File: src/rtl/rhs_cmd_sequencer.sv
// Command sequencer for rhs_spi_master: sweeps CONVERT over NUM_CH channels plus one
// auxiliary slot per sweep, fed from a host FIFO or filled with a dummy READ.
module rhs_cmd_sequencer #(
    parameter int NUM_CH         = 16,
    parameter int FIFO_DEPTH     = 8,
    parameter int GAP_CYCLES     = 4,
    parameter int TIMEOUT_CYCLES = 1024
) (
    input  logic                          clk,
    input  logic                          rstn,
    input  logic                          enable,
    input  logic                          cmd_valid,
    input  logic [31:0]                   cmd_data,
    output logic                          cmd_ready,
    output logic [$clog2(FIFO_DEPTH):0]   fifo_count,
    output logic                          spi_start,
    output logic [31:0]                   spi_data,
    input  logic                          spi_done,
    output logic [5:0]                    slot_tag,
    output logic                          sweep_done,
    output logic                          timeout_err,
    input  logic                          err_clr
);

    localparam int AW  = $clog2(FIFO_DEPTH);
    localparam int CW  = AW + 1;
    localparam int WDW = $clog2(TIMEOUT_CYCLES + 1);
    localparam int GW  = $clog2(GAP_CYCLES + 1);

    localparam logic [31:0] DUMMY_WORD = 32'hC0FF_0000;
    localparam logic [5:0]  AUX_SLOT   = 6'(NUM_CH);

    typedef enum logic [1:0] {S_IDLE, S_ISSUE, S_WAIT, S_GAP} state_e;

    function automatic logic [31:0] convert_word(input logic [5:0] ch);
        return {2'b00, 1'b0, 1'b0, 6'b0, ch, 16'h0000};
    endfunction

    state_e           state_q;
    logic [5:0]       slot_q;
    logic [31:0]      data_q;
    logic             start_q;
    logic             sweep_q;
    logic             terr_q;
    logic [WDW-1:0]   wdog_q;
    logic [GW-1:0]    gap_q;

    logic [31:0]      mem [FIFO_DEPTH];
    logic [AW-1:0]    wr_ptr_q;
    logic [AW-1:0]    rd_ptr_q;
    logic [CW-1:0]    count_q;
    logic [CW-1:0]    count_d;
    logic             ready_q;

    logic             gap_end;
    logic             load_next;
    logic             aux_load;
    logic             push;
    logic             pop;
    logic             timeout_hit;
    logic             frame_end;
    logic [5:0]       next_slot;
    logic [31:0]      next_word;

    // NOTE: every always_comb output is assigned on every path, so no latches are inferred.
    always_comb begin
        gap_end     = (state_q == S_GAP) && (gap_q == GW'(GAP_CYCLES - 1));
        next_slot   = (slot_q == AUX_SLOT) ? 6'd0 : slot_q + 6'd1;
        load_next   = gap_end && enable;
        aux_load    = load_next && (next_slot == AUX_SLOT);
        // Emptiness is judged on the registered count, i.e. before any same-cycle push.
        pop         = aux_load && (count_q != '0);
        push        = cmd_valid && ready_q;
        count_d     = count_q + CW'(push) - CW'(pop);
        timeout_hit = (state_q == S_WAIT) && !spi_done && (wdog_q == WDW'(TIMEOUT_CYCLES - 1));
        frame_end   = (state_q == S_WAIT) && (spi_done || timeout_hit);
        if (!aux_load)
            next_word = convert_word(next_slot);
        else if (count_q == '0)
            next_word = DUMMY_WORD;
        else
            next_word = mem[rd_ptr_q];
    end

    // NOTE: the FIFO storage has no reset; the pointers and count alone define its contents.
    always_ff @(posedge clk) begin
        if (push)
            mem[wr_ptr_q] <= cmd_data;
    end

    always_ff @(posedge clk or negedge rstn) begin
        if (!rstn) begin
            wr_ptr_q <= '0;
            rd_ptr_q <= '0;
            count_q  <= '0;
            ready_q  <= 1'b1;
        end else begin
            if (push)
                wr_ptr_q <= wr_ptr_q + AW'(1);
            if (pop)
                rd_ptr_q <= rd_ptr_q + AW'(1);
            count_q <= count_d;
            ready_q <= (count_d != CW'(FIFO_DEPTH));
        end
    end

    always_ff @(posedge clk or negedge rstn) begin
        if (!rstn) begin
            state_q <= S_IDLE;
            slot_q  <= '0;
            data_q  <= '0;
            start_q <= 1'b0;
            sweep_q <= 1'b0;
            terr_q  <= 1'b0;
            wdog_q  <= '0;
            gap_q   <= '0;
        end else begin
            start_q <= 1'b0;
            sweep_q <= 1'b0;
            if (err_clr)
                terr_q <= 1'b0;
            else if (timeout_hit)
                terr_q <= 1'b1;

            case (state_q)
                S_IDLE: begin
                    if (enable) begin
                        slot_q  <= '0;
                        data_q  <= convert_word(6'd0);
                        start_q <= 1'b1;
                        state_q <= S_ISSUE;
                    end
                end
                S_ISSUE: begin
                    // The start cycle itself is watchdog count 1.
                    wdog_q  <= WDW'(1);
                    state_q <= S_WAIT;
                end
                S_WAIT: begin
                    if (frame_end) begin
                        sweep_q <= (slot_q == AUX_SLOT);
                        gap_q   <= '0;
                        state_q <= S_GAP;
                    end else begin
                        wdog_q <= wdog_q + WDW'(1);
                    end
                end
                S_GAP: begin
                    if (load_next) begin
                        slot_q  <= next_slot;
                        data_q  <= next_word;
                        start_q <= 1'b1;
                        state_q <= S_ISSUE;
                    end else if (gap_end) begin
                        state_q <= S_IDLE;
                    end else begin
                        gap_q <= gap_q + GW'(1);
                    end
                end
                default: state_q <= S_IDLE;
            endcase
        end
    end

    assign cmd_ready   = ready_q;
    assign fifo_count  = count_q;
    assign spi_start   = start_q;
    assign spi_data    = data_q;
    assign slot_tag    = slot_q;
    assign sweep_done  = sweep_q;
    assign timeout_err = terr_q;

endmodule

File: config.mk
export PLATFORM = asap7
export DESIGN_NAME = rhs_cmd_sequencer
export DESIGN_NICKNAME = d
export VERILOG_FILES = /design/src/rtl/rhs_cmd_sequencer.sv
export SDC_FILE = /design/constraint.sdc
export NUM_CORES = 1
export LEC_CHECK = 0
export BUFFER_PORTS_ARGS = -buffer_cell BUFx2_ASAP7_75t_R
export CORE_UTILIZATION = 25
export CORNER = BC
export CTS_BUF_LIST = BUFx8_ASAP7_75t_R
export DETAILED_ROUTE_END_ITERATION = 8
export SLEW_MARGIN = 25
export SYNTH_ARGS = -nofsm -noshare
export SYNTH_HDL_FRONTEND = slang
export SYNTH_SLANG_ARGS = --single-unit
File: constraint.sdc
# times in ps, capacitances in fF
create_clock -name clk -period 510 [get_ports clk]
set_clock_uncertainty 5 [all_clocks]
set_input_delay 127.5 -clock clk [delete_from_list [all_inputs] [get_ports clk]]
set_output_delay 127.5 -clock clk [all_outputs]
set_load 2 [all_outputs]
; ---- Yosys cells after proc, flatten, opt, wreduce, memory -nomap -nowiden
; Memories as Yosys holds them, arrays and structs flattened.
; Index checks and enable logic that the tools add are counted.
[totals]
ff_bits = 68
ram_bits = 256
in_bits = 38
out_inout_bits = 46
word_cells = 85
memories = 1
[op_classes]
add_sub_neg = 7
eq_ne = 15
muxes = 29
reduce_logical = 21
[memory_table]
columns = memory, words, width, rd, rd_ports_with_merged_regs, wr, line_no
row1 = mem, 8, 32, 1, 0, 1, 48  ; logic [31:0] mem [FIFO_DEPTH];
[ops]
columns = op, count
row1 = 32-bit two-way mux, 4
row2 = 32-bit case mux with 2 select lines, 1
row3 = 11-bit case mux with 2 select lines, 1
row4 = 6-bit two-way mux, 3
row5 = "6-bit by 5-bit equality test with 1-bit output, second input constant", 2
row6 = "2-bit inequality test, second input constant", 6
row7 = 6-bit case mux with 2 select lines, 1
row8 = "11-bit by 1-bit adder with 11-bit output, second input constant", 1
row9 = "11-bit by 10-bit equality test with 1-bit output, second input constant", 1
row10 = 11-bit two-way mux, 1
row11 = "3-bit by 1-bit adder with 3-bit output, second input constant", 3
row12 = 3-bit two-way mux, 3
row13 = 1-bit logical AND, 8
row14 = 1-bit two-way mux, 8
row15 = 2-bit two-way mux, 4
row16 = 2-bit case mux with 4 select lines, 1
row17 = 2-bit nonzero test, 4
row18 = "6-bit by 1-bit adder with 6-bit output, second input constant", 1
row19 = 3-bit case mux with 2 select lines, 1
row20 = 3-bit AND reduction, 2
row21 = 4-bit by 1-bit adder with 4-bit output, 1
row22 = "2-bit equality test, second input constant", 2
row23 = 4-bit zero test, 1
row24 = "4-bit inequality test, second input constant", 1
row25 = 11 further kinds, 11

; ---- Longest topological paths before layout
[depth]
ltp_word = 7
depth_mapped = 13
depth_no_buf = 10

; ---- Worst setup path after synthesis
; No wires, ideal clock.
[synth_timing]
path_kind = input -> register
startpoint = input port enable
endpoint = register ready_q, in the netlist cmd_ready
setup_ps = 6.0
arrival_ps = 367.2
t_required_ps = 499.0
setup_slack_ps = 131.8
stages = 12
n_path_buf = 2
cell_sequence = INVx1 OR5x1 BUFx3 NOR2x1 BUFx2 XNOR2x2 NAND2x1 FAx1 XNOR2x2 XNOR2x2 OR2x2 OR4x1
[synth_between]
elab_chain_cells = 5
[synth_lines]
columns = element, line_no
row1 = "start, declared", 11  ; input logic enable,
row2 = 1-bit logical AND, 69  ; load_next = gap_end && enable;
row3 = 1-bit logical AND, 70  ; aux_load = load_next && (next_slot == AUX_SLOT);
row4 = 1-bit logical AND, 72  ; pop = aux_load && (count_q != '0);
row5 = 4-bit by 1-bit subtractor with 4-bit output, 74  ; count_d = count_q + CW'(push) - CW'(pop);
row6 = named net count_d[2], 52  ; logic [CW-1:0] count_d;
row7 = 4-bit inequality test, 103  ; ready_q <= (count_d != CW'(FIFO_DEPTH));
row8 = "end signal, assigned", 103
row9 = "end, declared", 53  ; logic ready_q;
; The timed path passes the listed nets, and every way through them passes these cells.
; A chain may end at the register's enable or synchronous reset.

; ---- Final worst setup path
[layout_timing]
startpoint = register state_q[1]
endpoint = register ready_q, in the netlist cmd_ready
[layout_between]
elab_chain_cells = 7
[layout_lines]
columns = element, line_no
row1 = "start, declared", 39  ; state_e state_q;
row2 = "start signal, assigned", 109  ; state_q <= S_IDLE;
row3 = "start signal, assigned", 131  ; state_q <= S_ISSUE;
row4 = "start signal, assigned", 137  ; state_q <= S_WAIT;
row5 = 2-bit equality test, 67  ; gap_end = (state_q == S_GAP) && (gap_q == GW'(GAP_CYCLES - 1));
row6 = 1-bit logical AND, 67
row7 = 1-bit logical AND, 69
row8 = 1-bit logical AND, 70
row9 = 1-bit logical AND, 72
row10 = 4-bit by 1-bit subtractor with 4-bit output, 74
row11 = named net count_d[2], 52
row12 = 4-bit inequality test, 103
; The timed path passes the listed nets, and every way through them passes these cells.

==> summary.md <==
| Metric | Value |
|---|---|
| Int Power | `~3000 µW` |
| Die Ht | `about 31 µm` |
| Core Area | `approximately 850 µm²` |
| CTS resizes | `0` |
| Main combinational cell family by area after synthesis | `compound AO/OA/AOI/OAI gates` |
| CP max FO | `11` |
| Post-Syn Area | `approximately 220 µm²` |
| Antenna-violating nets left | `0` |
| Launch point of the worst reg-to-reg path | `state_q[1]` |
| Hold Slack | `about 34 ps` |
| Post-Route WL | `4.637 mm` |
| DP Cell Count | `~2000` |
| GPL Wtd Cong | `between 0.5 and 0.6` |
| Worst-path cell chain | `OR2x2, OR5x1, NOR2x1, XNOR2x2, NAND2x1, FAx1, XNOR2x2, XNOR2x2, OR2x2, OR4x1` |
| Ys flop type | `DFFHQNx1` |
| Reg2reg path depth | `10` |
| Post-CTS setup buffer count | `0` |
| Root buffer cell | `BUFx8` |
| Final period utilization | `0.7131` |
| M4 WL post-DR | `411 µm` |
| Skew-Pair Late Insertion Delay | `65 ps` |
| Setup WS post-layout | `approximately 150 ps` |
| Most frequent CP cell | `XNOR2x2` |
| Slowest CP cell | `DFFASRHQNx1` |
| Ys async rst share | `0.2099` |
| Comb power frac | `0.358` |
| Chip width | `approximately 31 µm` |
| CTS Hold Buffers Added | `0` |
| Clk buf depth | `3` |
| Port-buffer cells | `slightly above 80` |
| #FFs+latches synth | `between 300 and 400` |
| Crit end category | `flip-flop` |
| DRC Markers | `0` |
| Pre-Repair DR Iteration Count | `4` |
| Register-to-register setup slack | `between 100 and 150 ps` |
| CP Data Arrival Time | `slightly above 400 ps` |
| Netlist cell types | `33` |
| Placement Cell Area | `around 230 µm²` |
| CP startpoint | `state_q[1]` |
| Avg Inst Size Synth | `approximately 0.13 µm²` |
| DP Wirelength | `between 2 and 3 mm` |
| Net Sw Frac | `0.3247` |
| Slew margin rel. | `0.3842` |
| Tot GR Track Use | `0.05658` |
| Simple-Gate Fraction of Synth Area | `0.2178` |
| Fin cells | `between 2000 and 2500` |
| Register share of total power | `0.478` |
| Area Growth Syn to Fin | `8.878%` |
| Iteration-0 DRC Markers | `between 300 and 400` |
| Sequential element share of the synthesized area | `0.4664` |
| Max Cap Viol | `0` |
| Power density over the cells | `18950 nW/µm²` |
| Vias in the first global route | `around 13000` |
| Levels on crit path | `10` |
| CP bufs+invs | `0` |
| Finished Cell Area | `~230 µm²` |
| Post-synthesis cell count | `~1700` |
| Worst Hold Class | `flip-flop to flip-flop` |
| Synth warnings | `1` |
| Critical path launch point type | `flip-flop` |
| Place WS | `~93 ps` |
| H-tree depth | `2` |
| Routed vias | `between 10000 and 15000` |
| Slew @ Worst Pin | `about 200 ps` |
| Worst Path Class, Setup | `flip-flop to flip-flop` |
| Num ports | `84` |
| M2 WL | `approximately 2 mm` |
| Xor/xnor share of the synthesized area | `0.01199` |
| Crit-path leading delay family | `simple AND/OR/NAND/NOR gates` |
| Number of inserted diodes | `0` |
| Status | `finished clean` |
| Final hold violations | `0` |
| CP peak stage delay | `about 63 ps` |
| Clock sinks | `around 320` |
| Pins Over Slew Limit | `0` |
| Reg clk slew, reported paths | `between 10 and 15 ps` |
| Rows | `~110` |
| Nets | `1784` |
| CP endpoint | `cmd_ready` |
| Layout cell share with drive strength beyond 1 | `0.1928` |
| CTS tree | `built` |
| Largest net degree at the start of global routing | `131` |
| Reg-to-reg endpoint | `cmd_ready` |
| First-pass GRT wire length | `a little over 7 mm` |
| Fmax achieved | `roughly 2700 MHz` |
| Leak Pwr | `between 0.1 and 0.15 µW` |
| Inserted Clock Buffers | `39` |
| Post-synthesis adder-cell area fraction | `0.001557` |
| Final setup fails | `0` |
| Minimum clock period | `around 360 ps` |
| Compound-gate portion of the synthesized area | `0.2312` |
| Sw power | `between 1000 and 1500 µW` |
| Post-DR wirelength/cell | `~2.3 µm` |
| Routed vias/inst | `6.919` |
| Peak supply drop | `~3.8 mV` |
| Clock network power share | `0.164` |
| Grt ovf | `0` |
| Required time at the worst-slack endpoint | `between 500 and 600 ps` |
| RSZ-0062 raised after global routing | `no` |
| Die ar. | `roughly 980 µm²` |
| Initial Util | `0.2523` |
| Fin Setup TNS | `0 ps` |
| M3 WL post-DR | `around 2.0 mm` |
## cell usage after synthesis (16+ instances only)
| library cell | number | area share |
|---|---|---|
| AO21x1 | 343 | 0.14 |
| NOR2x1 | 294 | 0.12 |
| DFFASRHQNx1 | 68 | 0.12 |
| AND2x2 | 16 | 0.0065 |
| DFFHQNx1 | 256 | 0.35 |
| BUFx2 | 107 | 0.036 |
| OAI21x1 | 35 | 0.019 |
| OR2x2 | 26 | 0.011 |
| OA21x2 | 28 | 0.013 |
| OA211x2 | 89 | 0.048 |
| INVx1 | 156 | 0.032 |
| OR4x1 | 17 | 0.0081 |
| NAND2x1 | 133 | 0.054 |
## sequential cells by signal, summed over array words and instances, names as in the netlist, 2 cells and up
signal,cells
fifo_count,4
gap_q,3
mem,256
rd_ptr_q,3
slot_tag,6
spi_data,32
state_q,2
wdog_q,11
wr_ptr_q,3
## worst min path at each step
stage	cells after the start	slack, ps	start	to
6_report	1	34	timeout_err	timeout_err
5_1_grt	1	37	timeout_err	timeout_err
4_1_cts	1	35	timeout_err	timeout_err
3_5_place_dp	1	34	timeout_err	timeout_err
3_3_place_gp	1	34	timeout_err	timeout_err
2_1_floorplan	1	33	timeout_err	timeout_err
## cells in the final DEF (no fill, tap or decap), types with 12 or more instances in the layout
cell,instances
AO21x1,343
OA21x2,28
BUFx8,42
OR2x2,26
XNOR2x2,14
AND2x2,16
NOR2x1,292
TIEHIx1,68
NAND2x1,133
OAI21x1,35
OA211x2,89
OR3x1,12
DFFHQNx1,256
DFFASRHQNx1,68
BUFx2,83
OR4x1,17
INVx1,173
## final cells by class
class	count	area [µm²]
Clock buffer	42	7.348
Clock inverter	23	1.152
Fill cell	3644	619.0
Inverter	156	6.838
Multi-Input combinational cell	1058	99.79
Sequential cell	324	100.4
Tap cell	271	7.902
Tie cell	68	2.974
Timing Repair Buffer	98	8.004
## stage by stage
step | util | power, µW
finish | 0.2747 | 4443
global route | 0.2747 | 4606
floorplan | - | 3550
global placement | 0.2647 | 3717
CTS | 0.2747 | 4464
detailed placement | 0.2647 | 3740
## power by group through the flow
stage               clock network (µW)  logic (µW)  registers [µW]
global route                       774        1680            2150
detailed placement                   0        1590            2150
global placement                     0        1570            2140
finish                             728        1590            2120
floorplan                            0        1440            2110
CTS                                741        1600            2120
## routing by layer
layer | global-route usage | vias to the layer above | share of wire
M1 | - | 5554 | -
M2 | 0.1379 | 7778 | 0.42
M3 | 0.1048 | 673 | 0.44
M4 | 0.01595 | 109 | 0.089
M5 | 0.01941 | 0 | 0.045
M6 | 0 | 0 | 0
M7 | 0 | - | 0
## logic make-up (layout without fill, tap and decap cells)
logic type,count (synthesis),after routing
AND/OR/NAND/NOR,528,528
AO/OA/AOI/OAI,512,512
flip-flops,324,324
buffers and inverters,269,319
XOR/XNOR,16,16
adder cells (fa/ha/maj),2,2
other,1,68
Note: power is estimated with default switching activity, not from simulation.
